<file path="config.mk">
export PLATFORM = ihp-sg13g2
export DESIGN_NAME = tl_resp_arbiter_d
export DESIGN_NICKNAME = d
export VERILOG_FILES = /design/src/rtl/tl_pkg.sv /design/src/rtl/rr_arbiter.sv /design/src/rtl/tl_resp_arbiter_d.sv
export SDC_FILE = /design/constraint.sdc
export NUM_CORES = 1
export LEC_CHECK = 0
export BUFFER_PORTS_ARGS = -buffer_cell sg13g2_buf_1
export CORE_MARGIN = 35
export CORE_UTILIZATION = 50
export DETAILED_ROUTE_END_ITERATION = 12
export PLACE_DENSITY_LB_ADDON = 0.05
export SLEW_MARGIN = 25
export SYNTH_ARGS = -nofsm -noshare
export SYNTH_HDL_FRONTEND = slang
export SYNTH_SLANG_ARGS = --single-unit
</file>
<file path="constraint.sdc">
create_clock -name clk_i -period 2.6 [get_ports clk_i]
set_input_delay 0.39 -clock clk_i [delete_from_list [all_inputs] [get_ports clk_i]]
set_output_delay 0.39 -clock clk_i [all_outputs]
set_load 0.1 [all_outputs]
</file>
<file path="src/rtl/tl_pkg.sv">
// TileLink D-channel opcode constants and arbiter state encoding shared by the crossbar arbiters.
package tl_pkg;

   typedef enum logic [2:0] {
      ACCESS_ACK      = 3'd0,
      ACCESS_ACK_DATA = 3'd1,
      HINT_ACK        = 3'd2,
      GRANT           = 3'd4,
      GRANT_DATA      = 3'd5,
      RELEASE_ACK     = 3'd6
   } tl_d_op_e;

   typedef enum logic {
      UNLOCKED = 1'b0,
      LOCKED   = 1'b1
   } lock_state_e;

   function automatic logic tl_has_data(input logic [2:0] opcode);
      return (opcode == 3'(ACCESS_ACK_DATA)) || (opcode == 3'(GRANT_DATA));
   endfunction

endpackage

</file>
<file path="src/rtl/rr_arbiter.sv">
// Round-robin request picker: first set request at or above ptr_i, wrapping; purely combinational.
module rr_arbiter #(
   parameter int N  = 8,
   parameter int IW = $clog2(N)
) (
   input  logic [N-1:0]  req_i,
   input  logic [IW-1:0] ptr_i,
   output logic [N-1:0]  gnt_o,
   output logic [IW-1:0] idx_o,
   output logic          vld_o
);

   int          k;
   logic [IW-1:0] kk;

   always_comb begin
      gnt_o = '0;
      idx_o = '0;
      vld_o = 1'b0;
      k     = 0;
      kk    = '0;
      // Walk from the farthest offset down so the nearest request overwrites last.
      for (int i = N - 1; i >= 0; i--) begin
         k  = (int'(ptr_i) + i) % N;
         kk = IW'(k);
         if (req_i[kk]) begin
            vld_o = 1'b1;
            idx_o = kk;
         end
      end
      if (vld_o) gnt_o[idx_o] = 1'b1;
   end

endmodule

</file>
<file path="src/rtl/tl_resp_arbiter_d.sv">
// D-channel return arbiter: round-robin over slaves, burst-locked, one-cycle registered output slice.
module tl_resp_arbiter_d
   import tl_pkg::*;
#(
   parameter int  SLAVE_NUM  = 8,
   parameter int  DATA_BYTES = 8,
   parameter int  SIZE_WIDTH = 3,
   parameter int  MAX_SIZE   = 6,
   parameter type DATA_T     = logic [0:0]
) (
   input  logic                                  clk_i,
   input  logic                                  rst_i,
   input  logic [SLAVE_NUM-1:0]                  inp_valid_i,
   output logic [SLAVE_NUM-1:0]                  inp_ready_o,
   input  logic [SLAVE_NUM-1:0][2:0]             inp_opcode_i,
   input  logic [SLAVE_NUM-1:0][SIZE_WIDTH-1:0]  inp_size_i,
   input  DATA_T [SLAVE_NUM-1:0]                 inp_data_i,
   output logic                                  oup_valid_o,
   input  logic                                  oup_ready_i,
   output DATA_T                                 oup_data_o,
   output logic [$clog2(SLAVE_NUM)-1:0]          oup_slave_o,
   input  logic [SLAVE_NUM-1:0]                  connectivity_map_i,
   output logic                                  locked_o
);

   localparam int SW     = $clog2(SLAVE_NUM);
   localparam int DB_LOG = $clog2(DATA_BYTES);
   localparam int CW     = $clog2((2 ** MAX_SIZE) / DATA_BYTES) + 1;

   lock_state_e   state_q, state_d;
   logic [SW-1:0] ptr_q, ptr_d;
   logic [SW-1:0] frozen_q, frozen_d;
   logic [CW-1:0] cnt_q, cnt_d;
   logic          oup_valid_q, oup_valid_d;
   DATA_T         oup_data_q, oup_data_d;
   logic [SW-1:0] oup_slave_q, oup_slave_d;

   logic [SLAVE_NUM-1:0] arb_gnt;
   logic [SW-1:0]        arb_idx;
   logic                 arb_vld;
   logic                 can_acc;
   logic [SW-1:0]        sel_idx;
   logic [SW-1:0]        sel_nxt;
   logic                 sel_vld;
   logic                 hs;
   logic [CW-1:0]        beats;
   int                   sz;

   rr_arbiter #(.N(SLAVE_NUM), .IW(SW)) u_rr (
      .req_i (inp_valid_i & connectivity_map_i),
      .ptr_i (ptr_q),
      .gnt_o (arb_gnt),
      .idx_o (arb_idx),
      .vld_o (arb_vld)
   );

   // The lock follows the frozen slave's raw valid so a map change cannot break a burst.
   assign can_acc = !oup_valid_q || oup_ready_i;
   assign sel_idx = (state_q == LOCKED) ? frozen_q : arb_idx;
   assign sel_vld = (state_q == LOCKED) ? inp_valid_i[frozen_q] : arb_vld;
   assign sel_nxt = (sel_idx == SW'(SLAVE_NUM - 1)) ? '0 : sel_idx + 1'b1;
   assign hs      = sel_vld && can_acc && !rst_i;

   always_comb begin
      inp_ready_o = '0;
      if (!rst_i && can_acc) begin
         if (state_q == LOCKED) inp_ready_o[frozen_q] = 1'b1;
         else                   inp_ready_o = arb_gnt;
      end
   end

   always_comb begin
      beats = CW'(1);
      sz    = int'(inp_size_i[arb_idx]);
      if (sz > MAX_SIZE) sz = MAX_SIZE;
      if (tl_has_data(inp_opcode_i[arb_idx]) && (sz > DB_LOG)) beats = CW'(1) << (sz - DB_LOG);
   end

   always_comb begin
      state_d     = state_q;
      ptr_d       = ptr_q;
      frozen_d    = frozen_q;
      cnt_d       = cnt_q;
      oup_valid_d = oup_valid_q;
      oup_data_d  = oup_data_q;
      oup_slave_d = oup_slave_q;

      if (hs) begin
         oup_valid_d = 1'b1;
         oup_data_d  = inp_data_i[sel_idx];
         oup_slave_d = sel_idx;
      end else if (oup_ready_i) begin
         oup_valid_d = 1'b0;
      end

      case (state_q)
         UNLOCKED: begin
            if (hs) begin
               if (beats > CW'(1)) begin
                  state_d  = LOCKED;
                  cnt_d    = beats - CW'(1);
                  frozen_d = arb_idx;
               end else begin
                  ptr_d = sel_nxt;
               end
            end
         end
         LOCKED: begin
            if (hs) begin
               cnt_d = cnt_q - CW'(1);
               if (cnt_q == CW'(1)) begin
                  state_d = UNLOCKED;
                  ptr_d   = sel_nxt;
               end
            end
         end
         default: state_d = UNLOCKED;
      endcase
   end

   always_ff @(posedge clk_i) begin
      if (rst_i) begin
         state_q     <= UNLOCKED;
         ptr_q       <= '0;
         frozen_q    <= '0;
         cnt_q       <= '0;
         oup_valid_q <= 1'b0;
         oup_data_q  <= '0;
         oup_slave_q <= '0;
      end else begin
         state_q     <= state_d;
         ptr_q       <= ptr_d;
         frozen_q    <= frozen_d;
         cnt_q       <= cnt_d;
         oup_valid_q <= oup_valid_d;
         oup_data_q  <= oup_data_d;
         oup_slave_q <= oup_slave_d;
      end
   end

   assign oup_valid_o = oup_valid_q;
   assign oup_data_o  = oup_data_q;
   assign oup_slave_o = oup_slave_q;
   assign locked_o    = (state_q == LOCKED);

endmodule

</file>
<file path="ihp-sg13g2_excerpts/config.mk">
# From ihp-sg13g2/config.mk (excerpt)
# A value set with ?= is a default, which the design's own settings replace.
export DONT_USE_CELLS += \
sg13g2_lgcp_1 \
sg13g2_sighold \
sg13g2_slgcp_1 \
sg13g2_dfrbp_2
export IO_PLACER_V ?= Metal2
export IO_PLACER_H ?= Metal3
export MIN_ROUTING_LAYER    ?= Metal2
export MAX_ROUTING_LAYER    ?= Metal5
</file>
<file path="ihp-sg13g2_excerpts/tech.lef">
# From ihp-sg13g2/lef/sg13g2_tech.lef (excerpt)
LAYER Metal1
  TYPE ROUTING ;
  DIRECTION HORIZONTAL ;
  PITCH 0.42 ;
  WIDTH 0.16 ;
END Metal1
LAYER Metal2
  TYPE ROUTING ;
  DIRECTION VERTICAL ;
  PITCH 0.48 ;
  WIDTH 0.20 ;
END Metal2
LAYER Metal3
  TYPE ROUTING ;
  DIRECTION HORIZONTAL ;
  PITCH 0.42 ;
  WIDTH 0.20 ;
END Metal3
LAYER Metal4
  TYPE ROUTING ;
  DIRECTION VERTICAL ;
  PITCH 0.48 ;
  WIDTH 0.20 ;
END Metal4
LAYER Metal5
  TYPE ROUTING ;
  DIRECTION HORIZONTAL ;
  PITCH 0.42 ;
  WIDTH 0.20 ;
END Metal5
# From ihp-sg13g2/lef/sg13g2_stdcell.lef (excerpt)
SITE CoreSite
  CLASS CORE ;
  SIZE 0.48 BY 3.78 ;
END CoreSite
</file>
<file path="ihp-sg13g2_excerpts/setRC.tcl">
# From ihp-sg13g2/setRC.tcl (excerpt)
# kohm/um and pF/um, for estimates until the routed wires are extracted.
set_layer_rc -layer Metal2 -resistance 2.53519E-03 -capacitance 1.69121E-04
set_layer_rc -layer Metal3 -resistance 1.54329E-03 -capacitance 1.82832E-04
set_layer_rc -layer Metal4 -resistance 6.31424E-04 -capacitance 1.66454E-04
set_layer_rc -layer Metal5 -resistance 6.84051E-04 -capacitance 8.57431E-05
set_wire_rc -signal -resistance 2.07259E-03 -capacitance 1.73072E-04
set_wire_rc -clock -resistance 2.48603E-03 -capacitance 1.44812E-04
</file>
<file path="ihp-sg13g2_excerpts/cells.lib">
/* An excerpt, not the whole library; the values are those that the flow read. It holds, for a
   selection of cell families, the type with the most total area after synthesis of the first run.
   Some cells of the worst setup path after layout of the first run are included. Some of that
   path's arcs have their delay table, with only the index points near the path's slews and loads.
   Of an arc's conditions, only those that set its delay on the path are kept. Other cells,
   attributes and tables are omitted. */
/* ihp-sg13g2/lib/sg13g2_stdcell_typ_1p20V_25C.lib */
library (sg13g2_stdcell_typ_1p20V_25C) {
  delay_model : table_lookup;
  capacitive_load_unit (1,pf);
  leakage_power_unit : "1pW";
  time_unit : "1ns";
  voltage_unit : "1V";
  input_threshold_pct_fall : 50;
  input_threshold_pct_rise : 50;
  nom_temperature : 25;
  nom_voltage : 1.2;
  output_threshold_pct_fall : 50;
  output_threshold_pct_rise : 50;
  slew_lower_threshold_pct_fall : 20;
  slew_lower_threshold_pct_rise : 20;
  slew_upper_threshold_pct_fall : 80;
  slew_upper_threshold_pct_rise : 80;
  operating_conditions (sg13g2_stdcell_typ_1p20V_25C) {
    process : 1;
    temperature : 25;
    voltage : 1.2;
  }
  lu_table_template (TIMING_DELAY_7x7ds1) {
    variable_1 : input_net_transition;
    variable_2 : total_output_net_capacitance;
  }
  cell (sg13g2_a21o_1) {
    area : 12.7008;
    pin (X) {
      direction : "output";
      function : "((A1*A2)+B1)";
      max_capacitance : 0.3;
      timing () {
        related_pin : "B1";
        timing_sense : positive_unate;
        timing_type : combinational;
        when : "(A1 * !A2)";
        cell_fall (TIMING_DELAY_7x7ds1) {
          index_1 ("0.0186, 0.0966, 0.174");
          index_2 ("0.001, 0.0234");
          values ( \
            "0.0901402, 0.154753", \
            "0.12255, 0.187535", \
            "0.146158, 0.212662" \
          );
        }
      }
    }
    pin (A1) {
      direction : "input";
      capacitance : 0.00271758;
    }
    pin (A2) {
      direction : "input";
      capacitance : 0.00280734;
    }
    pin (B1) {
      direction : "input";
      capacitance : 0.00263163;
    }
  }
  cell (sg13g2_a221oi_1) {
    area : 14.5152;
    cell_leakage_power : 157.856;
    pin (Y) {
      direction : "output";
      function : "!((A1*A2)+(B1*B2)+C1)";
      max_capacitance : 0.3;
    }
    pin (A1) {
      direction : "input";
      capacitance : 0.00296655;
    }
    pin (A2) {
      direction : "input";
      capacitance : 0.00300247;
    }
    pin (B1) {
      direction : "input";
      capacitance : 0.00292453;
    }
    pin (B2) {
      direction : "input";
      capacitance : 0.00302059;
    }
    pin (C1) {
      direction : "input";
      capacitance : 0.0028559;
    }
  }
  cell (sg13g2_buf_8) {
    area : 23.5872;
    pin (X) {
      direction : "output";
      function : "A";
      max_capacitance : 2.4;
      timing () {
        related_pin : "A";
        timing_sense : positive_unate;
        timing_type : combinational;
        cell_rise (TIMING_DELAY_7x7ds1) {
          index_1 ("0.0186, 0.0966, 0.174");
          index_2 ("0.001, 0.1872");
          values ( \
            "0.0558704, 0.128711", \
            "0.0936785, 0.167695", \
            "0.118276, 0.194256" \
          );
        }
      }
    }
    pin (A) {
      direction : "input";
      capacitance : 0.00856578;
    }
  }
  cell (sg13g2_dfrbpq_1) {
    area : 48.9888;
    cell_leakage_power : 510.516;
    pin (Q) {
      direction : "output";
      function : "IQ";
      max_capacitance : 0.3;
    }
    pin (CLK) {
      direction : "input";
      capacitance : 0.00276968;
    }
    pin (D) {
      direction : "input";
      capacitance : 0.00141962;
    }
    pin (RESET_B) {
      direction : "input";
      capacitance : 0.00508666;
    }
    ff (IQ,IQN) {
      clear : "RESET_B'";
      clocked_on : "CLK";
      next_state : "D";
    }
  }
  cell (sg13g2_mux2_1) {
    area : 18.144;
    pin (X) {
      direction : "output";
      function : "(!S*A0)+(S*A1)";
      max_capacitance : 0.3;
      timing () {
        related_pin : "A0";
        timing_sense : positive_unate;
        timing_type : combinational;
        cell_fall (TIMING_DELAY_7x7ds1) {
          index_1 ("0.0186, 0.0966");
          index_2 ("0.001, 0.0234");
          values ( \
            "0.0971854, 0.171616", \
            "0.128783, 0.204304" \
          );
        }
      }
    }
    pin (A0) {
      direction : "input";
      capacitance : 0.00278055;
    }
    pin (A1) {
      direction : "input";
      capacitance : 0.00288461;
    }
    pin (S) {
      direction : "input";
      capacitance : 0.00505031;
    }
  }
  cell (sg13g2_mux2_2) {
    area : 19.9584;
    pin (X) {
      direction : "output";
      function : "(!S*A0)+(S*A1)";
      max_capacitance : 0.6;
      timing () {
        related_pin : "A1";
        timing_sense : positive_unate;
        timing_type : combinational;
        cell_fall (TIMING_DELAY_7x7ds1) {
          index_1 ("0.0186, 0.0966, 0.174");
          index_2 ("0.001, 0.0468");
          values ( \
            "0.117097, 0.20561", \
            "0.1503, 0.239162", \
            "0.178017, 0.268907" \
          );
        }
      }
    }
    pin (A0) {
      direction : "input";
      capacitance : 0.00277208;
    }
    pin (A1) {
      direction : "input";
      capacitance : 0.00287527;
    }
    pin (S) {
      direction : "input";
      capacitance : 0.00504218;
    }
  }
  cell (sg13g2_mux4_1) {
    area : 38.1024;
    cell_leakage_power : 464.975;
    pin (X) {
      direction : "output";
      function : "(A0*(!S0*!S1))+(A1*(S0*!S1))+(A2*(!S0*S1))+(A3*(S0*S1))";
      max_capacitance : 0.3;
      timing () {
        related_pin : "A1";
        timing_sense : positive_unate;
        timing_type : combinational;
        cell_fall (TIMING_DELAY_7x7ds1) {
          index_1 ("0.0186, 0.0966, 0.174");
          index_2 ("0.001, 0.0234");
          values ( \
            "0.161784, 0.241322", \
            "0.192336, 0.271941", \
            "0.216692, 0.296882" \
          );
        }
      }
    }
    pin (A0) {
      direction : "input";
      capacitance : 0.0027824;
    }
    pin (A1) {
      direction : "input";
      capacitance : 0.00275974;
    }
    pin (A2) {
      direction : "input";
      capacitance : 0.00278105;
    }
    pin (A3) {
      direction : "input";
      capacitance : 0.00284281;
    }
    pin (S0) {
      direction : "input";
      capacitance : 0.00824878;
    }
    pin (S1) {
      direction : "input";
      capacitance : 0.00501805;
    }
  }
  cell (sg13g2_nand2_1) {
    area : 7.2576;
    pin (Y) {
      direction : "output";
      function : "!(A*B)";
      max_capacitance : 0.3;
      timing () {
        related_pin : "B";
        timing_sense : negative_unate;
        timing_type : combinational;
        cell_fall (TIMING_DELAY_7x7ds1) {
          index_1 ("0.0966, 0.174, 0.3294");
          index_2 ("0.001, 0.0234");
          values ( \
            "0.0596944, 0.16506", \
            "0.0739712, 0.196359", \
            "0.0923331, 0.247586" \
          );
        }
      }
    }
    pin (A) {
      direction : "input";
      capacitance : 0.00288593;
    }
    pin (B) {
      direction : "input";
      capacitance : 0.00297812;
    }
  }
  cell (sg13g2_nor2_1) {
    area : 7.2576;
    cell_leakage_power : 82.9235;
    pin (Y) {
      direction : "output";
      function : "!(A+B)";
      max_capacitance : 0.3;
    }
    pin (A) {
      direction : "input";
      capacitance : 0.00304068;
    }
    pin (B) {
      direction : "input";
      capacitance : 0.00291906;
    }
  }
  cell (sg13g2_nor2_2) {
    area : 10.8864;
    pin (Y) {
      direction : "output";
      function : "!(A+B)";
      max_capacitance : 0.3;
      timing () {
        related_pin : "B";
        timing_sense : negative_unate;
        timing_type : combinational;
        cell_rise (TIMING_DELAY_7x7ds1) {
          index_1 ("0.0186, 0.0966");
          index_2 ("0.001, 0.0234");
          values ( \
            "0.0310609, 0.0993172", \
            "0.0515849, 0.133242" \
          );
        }
      }
    }
    pin (A) {
      direction : "input";
      capacitance : 0.00580332;
    }
    pin (B) {
      direction : "input";
      capacitance : 0.00560432;
    }
  }
}
</file>
### Cells and area after synthesis of the first run, for the excerpt's cell types

Instances and area
* mux4_1: number 21, area 800.2 um^2
* dfrbpq_1: number 16, area 783.8 um^2
* mux2_1: number 31, area 562.5 um^2
* nor2_1: number 41, area 297.6 um^2
* a221oi_1: number 17, area 246.8 um^2
* nand2_1: number 27, area 196.0 um^2
* a21o_1: number 9, area 114.3 um^2
* buf_8: number 3, area 70.8 um^2
* other types (30): number 224, area 2227.4 um^2
* all cells: number 389, area 5299.2 um^2

### Worst setup path after layout of the first run, arc by arc

Extracted parasitics: loads include the wires, and delays are computed at the effective capacitance, not at the whole load.

* path type: input port to output port
* input arrival: 0.3900 ns

Arc by arc
* buf_1: arc A->X, edges rise->rise, input wire delay 0.0001 ns, input transition 0.0002 ns, fanout 5, load capacitance 0.0248 pF, cell delay 0.1110 ns
* nand2_1: arc B->Y, edges rise->fall, input wire delay 0.0002 ns, input transition 0.1069 ns, fanout 2, load capacitance 0.0114 pF, cell delay 0.1113 ns
* mux4_1: arc A1->X, edges fall->fall, input wire delay 0.0001 ns, input transition 0.0818 ns, fanout 3, load capacitance 0.0160 pF, cell delay 0.2398 ns
* mux2_1: arc A0->X, edges fall->fall, input wire delay 0.0002 ns, input transition 0.0793 ns, fanout 2, load capacitance 0.0097 pF, cell delay 0.1510 ns
* a21o_1: arc B1->X, edges fall->fall, input wire delay 0.0001 ns, input transition 0.0537 ns, fanout 2, load capacitance 0.0132 pF, cell delay 0.1397 ns
* a221oi_1: arc B2->Y, edges fall->rise, input wire delay 0.0002 ns, input transition 0.0564 ns, fanout 2, load capacitance 0.0099 pF, cell delay 0.2008 ns
* buf_2: arc A->X, edges rise->rise, input wire delay 0.0002 ns, input transition 0.1857 ns, fanout 3, load capacitance 0.0098 pF, cell delay 0.1343 ns
* nor2_1: arc B->Y, edges rise->fall, input wire delay 0.0001 ns, input transition 0.0379 ns, fanout 2, load capacitance 0.0091 pF, cell delay 0.0482 ns
* mux2_2: arc A1->X, edges fall->fall, input wire delay 0.0000 ns, input transition 0.0587 ns, fanout 4, load capacitance 0.0222 pF, cell delay 0.1749 ns
* nor3_1: arc B->Y, edges fall->rise, input wire delay 0.0005 ns, input transition 0.0647 ns, fanout 1, load capacitance 0.0047 pF, cell delay 0.1191 ns
* a22oi_1: arc B2->Y, edges rise->fall, input wire delay 0.0000 ns, input transition 0.1033 ns, fanout 1, load capacitance 0.0078 pF, cell delay 0.0952 ns
* nor2_2: arc B->Y, edges fall->rise, input wire delay 0.0001 ns, input transition 0.0809 ns, fanout 1, load capacitance 0.0107 pF, cell delay 0.0817 ns
* buf_8: arc A->X, edges rise->rise, input wire delay 0.0001 ns, input transition 0.0912 ns, fanout 1, load capacitance 0.1057 pF, cell delay 0.1313 ns

* arrival time: 2.1326 ns
* data required time: 2.2100 ns
* slack: 0.0774 ns

==> summary.md, run 1 <==
| Metric | Value |
|---|---|
| CP Class | input pin to output port |
| Post-detail-place hpwl | 12.74 mm |
| Flop pwr share | 17.1% |
| Min cycle time layout | ~2.5 ns |
| Metal4 Usage GRT | 0% |
| Die height | 173.0 um |
| Worst vdd ir | 0.009425 V |
| Worst Setup Slack, final | 0.07743 ns |
| Initial antenna violation count | 0 |
| CTS tree | built |
| XOR/XNOR Fraction of Synth Area | 0.5478% |
| Synthesized netlist cell count | a little under 400 |
| Power Total | 3.046 mW |
| Unique masters post-synth | 38 |
| Global Route Usage Sum | 6.346% |
| Tapcell Cnt | 0 |
| Simple-gate share of the synthesized area | 28.83% |
| # port buffers | 80 |
| Fin cells | around 530 |
| Slew Limit Headroom | 82.81% |
| Root Buffer | buf_4 |
| Clock Sinks | 16 |
| DRC | 0 |
| Crit-path max FO | 5 |
| CORE AREA | 10,100 sq um |
| Pint | 1.700 mW |
| Final hold violations | 0 |
| Clk slew on worst S/H paths | ~0.04 ns |
| Synthesized area per cell | 13.62 sq um |
| Die extent in x | 173.0 um |
| Compound-cell area share of the yosys netlist | 19.30% |
| First-pass GRT wire length | 22.26 mm |
| Final ANT Viol Nets | 0 |
| Largest net degree at the start of global routing | 9 |
| Vias in the first global route | 3,203 |
| Num rows | 26 |
| Setup TNS | 0 ns |
| # diodes | 0 |
| 1st-iter DRT viols | 311 |
| Gate power share | approximately 80% |
| WP data arrival | 2.13 ns |
| Max-cap viol count | 0 |
| Min Hold Slack | 0.2906 ns |
| Clock share of power | ~4.2% |
| Part of the cycle the worst path needs | between 90% and 100% |
| Most used DFF post-synth | dfrbpq_1 |
| # IOs | 89 |
| WL/cell | 28.57 um |
| Metal2 Use GR | 16.83% |
| RePlAce Congestion | approximately 0.55 |
| WP data required | around 2.2 ns |
| NetSw | 1.346 mW |
| Setup-failing EPs final | 0 |
| Detailed Route WL | 15.20 mm |
| Largest family of logic cells by synthesized area | simple AND/OR/NAND/NOR gates |
| GR peak layer | Metal2 |
| Grt Metal3 use | under 10% |
| Total Nets Final | 609 |
| Slew Limit Fails | 0 |
| Cts bufs inserted | 5 |
| H-tree depth | 2 |
| Startpoint Class | input pin |
| Hold depth | 2 |
| Clk Latency, worst-skew pair | 0.19 ns |
| Worst clock skew | 0.005328 ns |
| Placed insts | 513 |
| RSZ-0062 raised after global routing | yes |
| Worst-Margin Slew | approximately 0.43 ns |
| Hold WC Path Type | register to register |
| Synth Register Bits | 16 |
| Pre-CTS setup slack | -0.06733 ns |
| Die area | about 30,000 sq um |
| Worst-case clock buffer depth | 2 |
| Initial Util | 52.50% |
| Ys Warns | 1 |
| Max-fanout violation count | 0 |
| Area Overhead vs Synth | 24.20% |
| Register area share after synthesis | 14.79% |
| P_leak | 259.1 nW |
| Worst R2R Path Depth | 15 |
| Drt pass-1 iters | 4 |
| Mux cell area share after synthesis | 25.71% |
| Mapped cell area | 5300 sq um |
| Crit end category | output port |
| Max Freq | 396.4 MHz |
| DR vias | 3,411 |
| Layout cell share with drive strength beyond 1 | between 10% and 20% |
| PD cells | approximately 460 nW/um^2 |
| Grt ovf | 0 |
| Vias per cell | around 6.4 |
| Status | completed |
| Net Sw Frac | between 40% and 50% |
==> power groups by stage <==
stage | sequential (mW) | combinational, mW | clock (mW)
floorplan | 0.588 | 1.74 | 0
global placement | 0.517 | 2.23 | 0
detailed placement | 0.519 | 2.26 | 0
CTS | 0.518 | 2.27 | 0.130
global route | 0.529 | 2.55 | 0.145
finish | 0.521 | 2.40 | 0.127
==> timing repair <==
| item | CTS | global route |
|---|---|---|
| pin swaps | 0 | 8 |
| resized for setup | 7 | 37 |
| hold buffers | 0 | 0 |
| setup endpoints to repair | 7 | 16 |
| setup buffers | 0 | 14 |
==> critical path, stage by stage <==
cell,delay (ns)
buf_1,0.11
nand2_1,0.11
mux4_1,0.24
mux2_1,0.15
a21o_1,0.14
a221oi_1,0.20
buf_2,0.13
nor2_1,0.05
mux2_2,0.17
nor3_1,0.12
a22oi_1,0.10
nor2_2,0.08
buf_8,0.13
==> final cells by class <==
type                    instances  area, sq um
flip-flops and latches         16        789.3
tie cells                      16        116.1
fillers                       543         3513
multi-input cells             319         4032
inverters                      19        121.6
repair buffers                157         1452
clock buffers                   5        72.58
==> registers in the layout, indices dropped and copies added, names as in the netlist <==
register     cells
oup_data_o       1
cnt_q            4
ptr_q            3
oup_valid_o      1
oup_slave_o      3
locked_o         1
frozen_q         3
==> layer usage <==
metal | wire [um] | vias to the layer above
Metal2 | 8313 | 1538
Metal3 | 6138 | 138
Metal4 | 747 | 0
Metal1 | - | 1735
Metal5 | 0 | -
==> layout by cell type, fill, tap and decap left out, types with 2 or more instances in the layout <==
master    synthesis  routed
buf_2             4      18
mux4_1           21      21
nor4_2            0       2
a21o_1            9       8
dfrbpq_1         16      13
a21oi_1          27      24
nor3_2            2       2
and4_1            5       5
nor2b_2           2       2
nor2b_1          14      14
nand3b_1          4       4
and2_1           15      14
a22oi_1          17      17
or3_1             3       3
nand3_1          17      17
inv_1            15      15
o21ai_1          24      24
nor2_1           41      33
mux2_2            0       2
nand2b_1         14      14
a221oi_1         17      17
buf_4            10      12
mux2_1           31      29
inv_4             1       3
nand2_1          27      23
or2_1             2       2
buf_8             3      14
tiehi             1      16
buf_1            15     118
nor3_1           10      10
nor2_2            0       8
and3_1            3       3
dfrbpq_2          0       3
nor4_1            4       2
nand4_1           3       3
nand2_2           3       7
a21oi_2           1       4
==> synth_stat cells (4+ instances only) <==
cell      count  area (sq um)
and4_1        5         72.58
a21oi_1      27         244.9
a21o_1        9         114.3
nand3b_1      4         50.80
dfrbpq_1     16         783.8
buf_1        15         108.9
o21ai_1      24         217.7
inv_1        15         81.65
nand3_1      17         154.2
mux4_1       21         800.2
nor2b_1      14         127.0
a22oi_1      17         184.4
a221oi_1     17         246.8
buf_4        10         145.2
mux2_1       31         562.5
nor3_1       10         90.72
and2_1       15         136.1
nor2_1       41         297.6
nor4_1        4         43.55
buf_2         4         36.29
nand2b_1     14         127.0
nand2_1      27         196.0
==> worst paths after layout <==
check                                     end                         from  slack, ns
setup / recovery               inp_ready_o[0]        connectivity_map_i[7]       0.08
hold / removal    oup_slave_o[0]$_SDFFE_PP0P_  oup_slave_o[0]$_SDFFE_PP0P_       0.29
setup reg to reg        ptr_q[2]$_SDFFE_PP0P_        ptr_q[0]$_SDFFE_PP0P_       0.18
hold reg to reg   oup_slave_o[0]$_SDFFE_PP0P_  oup_slave_o[0]$_SDFFE_PP0P_       0.29
==> through the flow <==
stage	area, sq um	util, %
final	6583	65.20
after global routing	6583	65.20
after CTS	6318	62.58
after detailed placement	6232	61.74
after global placement	6232	61.74
after floorplan	5438	-
==> logic make-up after synthesis <==
| kind of cell | count (synthesis) |
|---|---|
| muxes | 52 |
| AOI/OAI and AO/OA | 95 |
| buffers and inverters | 53 |
| xor gates and xnor gates | 2 |
| DFF | 16 |
| and+or+nand+nor | 170 |
| other | 1 |
No activity file was read; power rests on OpenSTA's default activity.
==> run 2: changes to the inputs <==
--- a/config.mk
+++ b/config.mk
@@ -9,8 +9,11 @@
 export CORE_MARGIN = 35
 export CORE_UTILIZATION = 50
 export DETAILED_ROUTE_END_ITERATION = 12
+export GPL_ROUTABILITY_DRIVEN = 0
 export PLACE_DENSITY_LB_ADDON = 0.05
+export SETUP_SLACK_MARGIN = 0.5
 export SLEW_MARGIN = 25
 export SYNTH_ARGS = -nofsm -noshare
 export SYNTH_HDL_FRONTEND = slang
+export SYNTH_HIERARCHICAL = 1
 export SYNTH_SLANG_ARGS = --single-unit
==> run 2 against run 1 <==
Against the previous run:
- the run now ends with setup timing unresolved
- clock skew decreased by 0.0036 ns
- register-to-register slack got worse by 0.12 ns
- combinational power is 17% higher
- hold slack gained 0.018 ns
- setup slack lost 0.080 ns
- via count is 1.4% lower
- clock power about the same
- power grew 12%
- cell area rose by 2.9%
- first-iteration DRC count down 30%
- fmax shrank 3.1%
- count of clock-buffer cells in the layout is the same
- critical path type unchanged
- critical endpoint is now inp_ready_o[7]
- highest routed layer unchanged
==> summary.md, run 2 <==
| Metric | Value |
|---|---|
| NetSw | 1.461 mW |
| Status | complete, but fails checks |
| Hold WC Path Type | register to register |
| RSZ-0062 raised after global routing | yes |
| 1st-iter DRT viols | 218 |
| Worst R2R Path Depth | 21 |
| Min cycle time layout | 2.603 ns |
| Slew Limit Headroom | 82.12% |
| PD cells | 505.6 nW/um^2 |
| GR peak layer | Metal2 |
| Crit end category | output port |
| Largest register FFs | 4 |
| Yosys top cell by area | dfrbpq_1 |
| Grt ovf | 0 |
| Max-cap viol count | 0 |
| Synthesized area per cell | 13.45 sq um |
| Clock Sinks | 16 |
| Metal4 routed WL | 724 um |
| # port buffers | 80 |
| Cts bufs inserted | 5 |
| DRT Metal2 WL | 8.510 mm |
| Worst-Margin Slew | 0.4484 ns |
| Metal2 Use GR | 18.35% |
| Gate power share | 82.2% |
| Initial Util | about 54% |
| Final ANT Viol Nets | 0 |
| Wire length on Metal3 | 5.306 mm |
| # IOs | 89 |
| Crit-path max FO | 5 |
| Drt pass-1 iters | 4 |
| Synth top area share | 16.66% |
| Max Freq | 384.2 MHz |
| Most frequent cells in the layout | 159 x buf_1, 35 x buf_2, 27 x nor2_1, 24 x mux2_1, 21 x buf_8 |
| Register name with the most flops | cnt_q |
| Register area share after synthesis | 16.66% |
| P_leak | 170.7 nW |
| H-tree depth | 2 |
| Largest net degree at the start of global routing | 9 |
| Synth Register Bits | 16 |
| Worst vdd ir | 0.008316 V |
| DRC | 0 |
| Die area | between 20,000 and 30,000 sq um |
| Area Overhead vs Synth | 43.99% |
| Layout cell share with drive strength beyond 1 | 21.68% |
| Max-fanout violation count | 0 |
| Detailed Route WL | 14.54 mm |
| Final hold violations | 0 |
| Mapped cell area | between 4000 and 5000 sq um |
| Flop pwr share | 14.1% |
| Clk slew on worst S/H paths | 0.03 ns |
| Slew Limit Fails | 0 |
| Most common cell in the netlist | nor2_1 |
| CORE AREA | 8796 sq um |
| First-pass GRT wire length | 21.18 mm |
| Clock share of power | under 10% |
| DR vias | 3,364 |
| Grt Metal3 use | ~8.6% |
| Startpoint Class | input pin |
| Fin cells | roughly 560 |
| Root Buffer | buf_4 |
| Vias in the first global route | 3,131 |
| Num rows | 24 |
| Most common cell after layout, fill and taps aside | buf_1 |
| Clk Latency, worst-skew pair | 0.18 ns |
| CP Class | input pin to output port |
| Largest cells by area after synthesis | dfrbpq_1 17%, mux4_1 11%, mux2_1 10% |
| Pint | roughly 2.0 mW |
| Power Total | 3.426 mW |
| Most used DFF post-synth | dfrbpq_1 |
| WP data arrival | 2.21 ns |
| # diodes | 0 |
| Part of the cycle the worst path needs | 100.1% |
| Net Sw Frac | 42.65% |
| Setup TNS | -0.004181 ns |
| Tapcell Cnt | 0 |
| Vias per cell | 6.029 |
| Worst clock skew | 0.001681 ns |
| Post-detail-place hpwl | roughly 12 mm |
| Total Nets Final | roughly 640 |
| Die extent in x | 167.0 um |
| Metal4 Usage GRT | 0% |
| Die height | 167.0 um |
| WP data required | 2.21 ns |
| Placed insts | 522 |
| Worst Setup Slack, final | -0.002525 ns |
| Synth top cells by count | 38 x nor2_1, 26 x mux2_1, 25 x and2_1, 20 x nand2_1, 17 x nor2b_1 |
| Initial antenna violation count | 0 |
| WL/cell | 26.06 um |
| Unique masters post-synth | 40 |
| Global Route Usage Sum | 6.472% |
| CTS tree | built |
| Setup-failing EPs final | 3 |
| Failing checks | setup timing |
| Synthesized netlist cell count | between 300 and 400 |
| Ys Warns | 4 |
| Worst-case clock buffer depth | 2 |
| Hold depth | 2 |
-- run 2: cell types whose count changed in the layout (fill, tap and decap cells not counted), sizes merged, moves of 3 or more --
cell,previous run,this run
or4,1,4
nor2,41,38
mux4,21,14
and2,15,25
nand2,30,21
nor4,4,13
xnor2,1,5
nand3,17,12
a21oi,28,16
o21ai,24,13
mux2,31,26
buf,162,222
-- run 2: cell type report --
| class | count | area (sq um) |
|---|---|---|
| flip-flops and latches | 16 | 785.6 |
| clock buffers | 5 | 72.58 |
| multi-input cells | 287 | 3678 |
| tie cells | 16 | 116.1 |
| inverters | 17 | 97.98 |
| fillers | 423 | 2019 |
| repair buffers | 217 | 2027 |
-- run 2: worst paths after layout --
| check | slack, ns | to | start |
|---|---|---|---|
| worst max register to register | 0.06 | cnt_q[3]$_SDFFE_PP0P_ | ptr_q[1]$_SDFFE_PP0P_ |
| worst min-delay path | 0.31 | oup_data_o$_SDFFE_PP0P_ | oup_data_o$_SDFFE_PP0P_ |
| worst max-delay path | -0.003 | inp_ready_o[7] | inp_valid_i[4] |
| worst min register to register | 0.31 | oup_data_o$_SDFFE_PP0P_ | oup_data_o$_SDFFE_PP0P_ |
-- run 2: critical path: stages --
cell	delay (ns)
buf_8	0.06
and2_2	0.08
buf_8	0.08
mux4_1	0.25
nor4_2	0.17
nor4_2	0.07
buf_2	0.08
nand2b_1	0.08
a21o_1	0.11
a221oi_1	0.17
buf_1	0.16
and4_1	0.20
nand2_2	0.08
a21oi_2	0.10
buf_8	0.13
-- run 2: power by group through the flow --
stage / sequential (mW) / combinational, mW / clock [mW]
5_1_grt: 0.488 / 2.99 / 0.138
6_report: 0.484 / 2.81 / 0.127
4_1_cts: 0.481 / 2.61 / 0.130
3_5_place_dp: 0.484 / 2.29 / 0
3_3_place_gp: 0.483 / 2.24 / 0
2_1_floorplan: 0.563 / 1.69 / 0
-- run 2: repair_timing --
action,4_1_cts,5_1_grt
hold endpoints to repair,0,0
endpoints found under the setup margin,22,23
gates resized for setup,39,45
setup buffers,27,4
hold buffers,0,0
cloned,0,0
pin swaps,20,25
-- run 2: metrics by stage --
stage / setup WS, ns / area, sq um / hold WS, ns / util, %
3_3_place_gp: -0.1015 / 6037 / 0.2795 / 68.63
2_1_floorplan: 0.04916 / 4922 / 0.3106 / -
4_1_cts: 0.02576 / 6517 / 0.2878 / 74.09
6_report: -0.002525 / 6777 / 0.3090 / 77.04
5_1_grt: -0.1118 / 6777 / 0.3247 / 77.04
3_5_place_dp: -0.1763 / 6037 / 0.2774 / 68.63
-- run 2: kinds of logic (layout without fill, tap and decap cells) --
family,Yosys count,count (layout),synth area share [%]
buf+inv,46,239,9.793
mux,40,40,21.36
xor+xnor,7,7,2.159
simple gates,173,173,33.93
other cells,1,16,0.1542
compound gates,67,67,15.95
flops,16,16,16.66
-- run 2: layer usage --
layer | vias to the layer above | part of all wire, %
Metal4 | 0 | 5.0
Metal2 | 1515 | 59
Metal1 | 1703 | -
Metal5 | - | 0
Metal3 | 146 | 36
==> run 3: changes to the inputs <==
--- a/config.mk
+++ b/config.mk
@@ -7,7 +7,7 @@
 export LEC_CHECK = 0
 export BUFFER_PORTS_ARGS = -buffer_cell sg13g2_buf_1
 export CORE_MARGIN = 35
-export CORE_UTILIZATION = 50
+export CORE_UTILIZATION = 46
 export DETAILED_ROUTE_END_ITERATION = 12
 export GPL_ROUTABILITY_DRIVEN = 0
 export PLACE_DENSITY_LB_ADDON = 0.05
==> run 3 against run 2 <==
Against the previous run:
- the run now ends clean
- wire length shrank 4.1%
- clock power about the same
- register-to-register slack improved by 0.04 ns
- first-iteration DRC count is 31% lower
==> summary.md, run 3 (synthesis gave the netlist of run 2 again) <==
| Metric | Value |
|---|---|
| Status | completed |
| CP bufs+invs | 5 |
| WL/cell | 25.59 um |
| DR vias | between 3,000 and 4,000 |
| DRC | 0 |
| GR peak layer | Metal2 |
| # diodes | 0 |
| Max-cap viol count | 0 |
| WP data arrival | about 2.2 ns |
| Placed inst area | 6053 sq um |
| R2R Path Start | ptr_q[1]$_SDFFE_PP0P_ |
| Setup-failing EPs final | 0 |
| Die area | 29,290 sq um |
| Part of the cycle the worst path needs | between 90 and 100% |
| Worst-Margin Slew | between 0.4 and 0.5 ns |
| Crit-path max FO | 8 |
| H-tree depth | 2 |
| Fillers | between 500 and 600 |
| Total Nets Final | 622 |
| CP peak stage delay | 0.24 ns |
| PD cells | 509.7 nW/um^2 |
| Final ANT Viol Nets | 0 |
| Power Total | around 3.4 mW |
| Placed insts | slightly above 500 |
| Num rows | 26 |
| Grt ovf | 0 |
| Startpoint Class | input pin |
| # IOs | 89 |
| First-pass GRT wire length | between 20 and 25 mm |
| CORE AREA | slightly below 10,000 sq um |
| Global Route Usage Sum | 6.252% |
| Cts bufs inserted | 5 |
| Fin cells | 545 |
| Pre-CTS setup slack | -0.1020 ns |
| Clock Sinks | 16 |
| Worst-case clock buffer depth | 2 |
| Min cycle time layout | approximately 2.6 ns |
| Most frequent cells in the layout | 156 x buf_1, 30 x nor2_1, 24 x mux2_1, 22 x buf_2, 22 x buf_8 |
| Hold WC Path Type | register to register |
| Clk Latency, worst-skew pair | 0.18 ns |
| Layout cell share with drive strength beyond 1 | 17.98% |
| Metal2 Use GR | 14.45% |
| Setup TNS | 0 ns |
| Slew Limit Fails | 0 |
| Largest net degree at the start of global routing | 9 |
| RSZ-0062 raised after global routing | yes |
| Max Freq | 391.4 MHz |
| Register name with the most flops | cnt_q |
| Crit end category | output port |
| Fin util | 66.90% |
| Cts hold-fix bufs | 0 |
| Vias per cell | roughly 5.7 |
| Initial Util | a little under half |
| Detailed Route WL | 13.95 mm |
| Min Hold Slack | 0.2888 ns |
| CTS tree | built |
| WP data required | about 2.2 ns |
| Die extent in x | 171.2 um |
| Largest register FFs | 4 |
| Grt Metal3 use | 10.90% |
| Max-fanout violation count | 0 |
| CP max-delay cell | mux4_1 |
| Most common cell after layout, fill and taps aside | buf_1 |
| # port buffers | 80 |
| 1st-iter DRT viols | 150 |
| Final hold violations | 0 |
| Initial antenna violation count | 0 |
| P_leak | 243.8 nW |
| Final Cell Area | 6628 sq um |
| Worst Setup Slack, final | 0.04529 ns |
| Hold_sp | oup_slave_o[1]$_SDFFE_PP0P_ |
| Area Overhead vs Synth | 40.82% |
| Crit-path cells | buf_1, and2_2, mux4_1, buf_1, nor4_1, or4_1, and2_1, a221oi_1, buf_2, buf_8, and4_1, a22oi_1, nor2_2, buf_8 |
| Worst setup path startpoint | inp_valid_i[2] |
| Vias in the first global route | 3,240 |
| Worst vdd ir | about 0.019 V |
| Die height | 171.2 um |
| Slew Limit Headroom | 82.93% |
| Clk slew on worst S/H paths | ~0.03 ns |
| Tapcell Cnt | 0 |
| CP Class | input pin to output port |
| Root Buffer | buf_4 |
| Post-detail-place hpwl | around 12 mm |
| Delay-heaviest family, CP | simple AND/OR/NAND/NOR gates |
| Worst clock skew | 0.004215 ns |
| Metal4 Usage GRT | 0% |
| Drt pass-1 iters | 4 |
## run 3: cell types whose count changed in the layout (fill, tap and decap cells not counted), sizes merged
cell and change:
buf -13
## run 3: final cells by class
cell class                 instances  area, sq um  share of cell area, %
multi-input combinational        287         3582                  54.04
timing repair buffer             204         1970                  29.73
sequential                        16        789.3                  11.91
tie                               16        116.1                  1.752
inverter                          17        97.98                  1.478
clock buffer                       5        72.58                  1.095
## run 3: path summary, 6_finish.rpt
kind,end,slack [ns],cells past startpoint
min reg2reg,oup_slave_o[1]$_SDFFE_PP0P_,0.29,2
max reg2reg,ptr_q[1]$_SDFFE_PP0P_,0.10,18
max,inp_ready_o[3],0.05,14
min,oup_slave_o[1]$_SDFFE_PP0P_,0.29,2
## run 3: report_power, final
group	internal, mW	switching (mW)
sequential	0.442	0.0516
clock	0.0704	0.0574
combinational	1.44	1.31
total	1.95	1.42
## run 3: routing by layer
metal | part of all wire, % | vias up | wire length (um)
Metal3 | 48 | 66 | 6661
Metal5 | 0 | - | 0
Metal2 | 50 | 1366 | 7026
Metal4 | 1.8 | 0 | 258
Metal1 | - | 1680 | -
## run 3: timing repair
item / CTS / global route
cloned: 0 / 0
resized for setup: 42 / 19
setup buffers: 15 / 7
setup endpoints to repair: 23 / 23
pin swaps: 25 / 14
## run 3: worst min-delay path, delay by kind of cell, from the launching register on
| family | cells | cell delay [ns] |
|---|---|---|
| DFF | 1 | 0.18 |
| AOI/OAI and AO/OA | 1 | 0.04 |
| and+or+nand+nor | 1 | 0.04 |
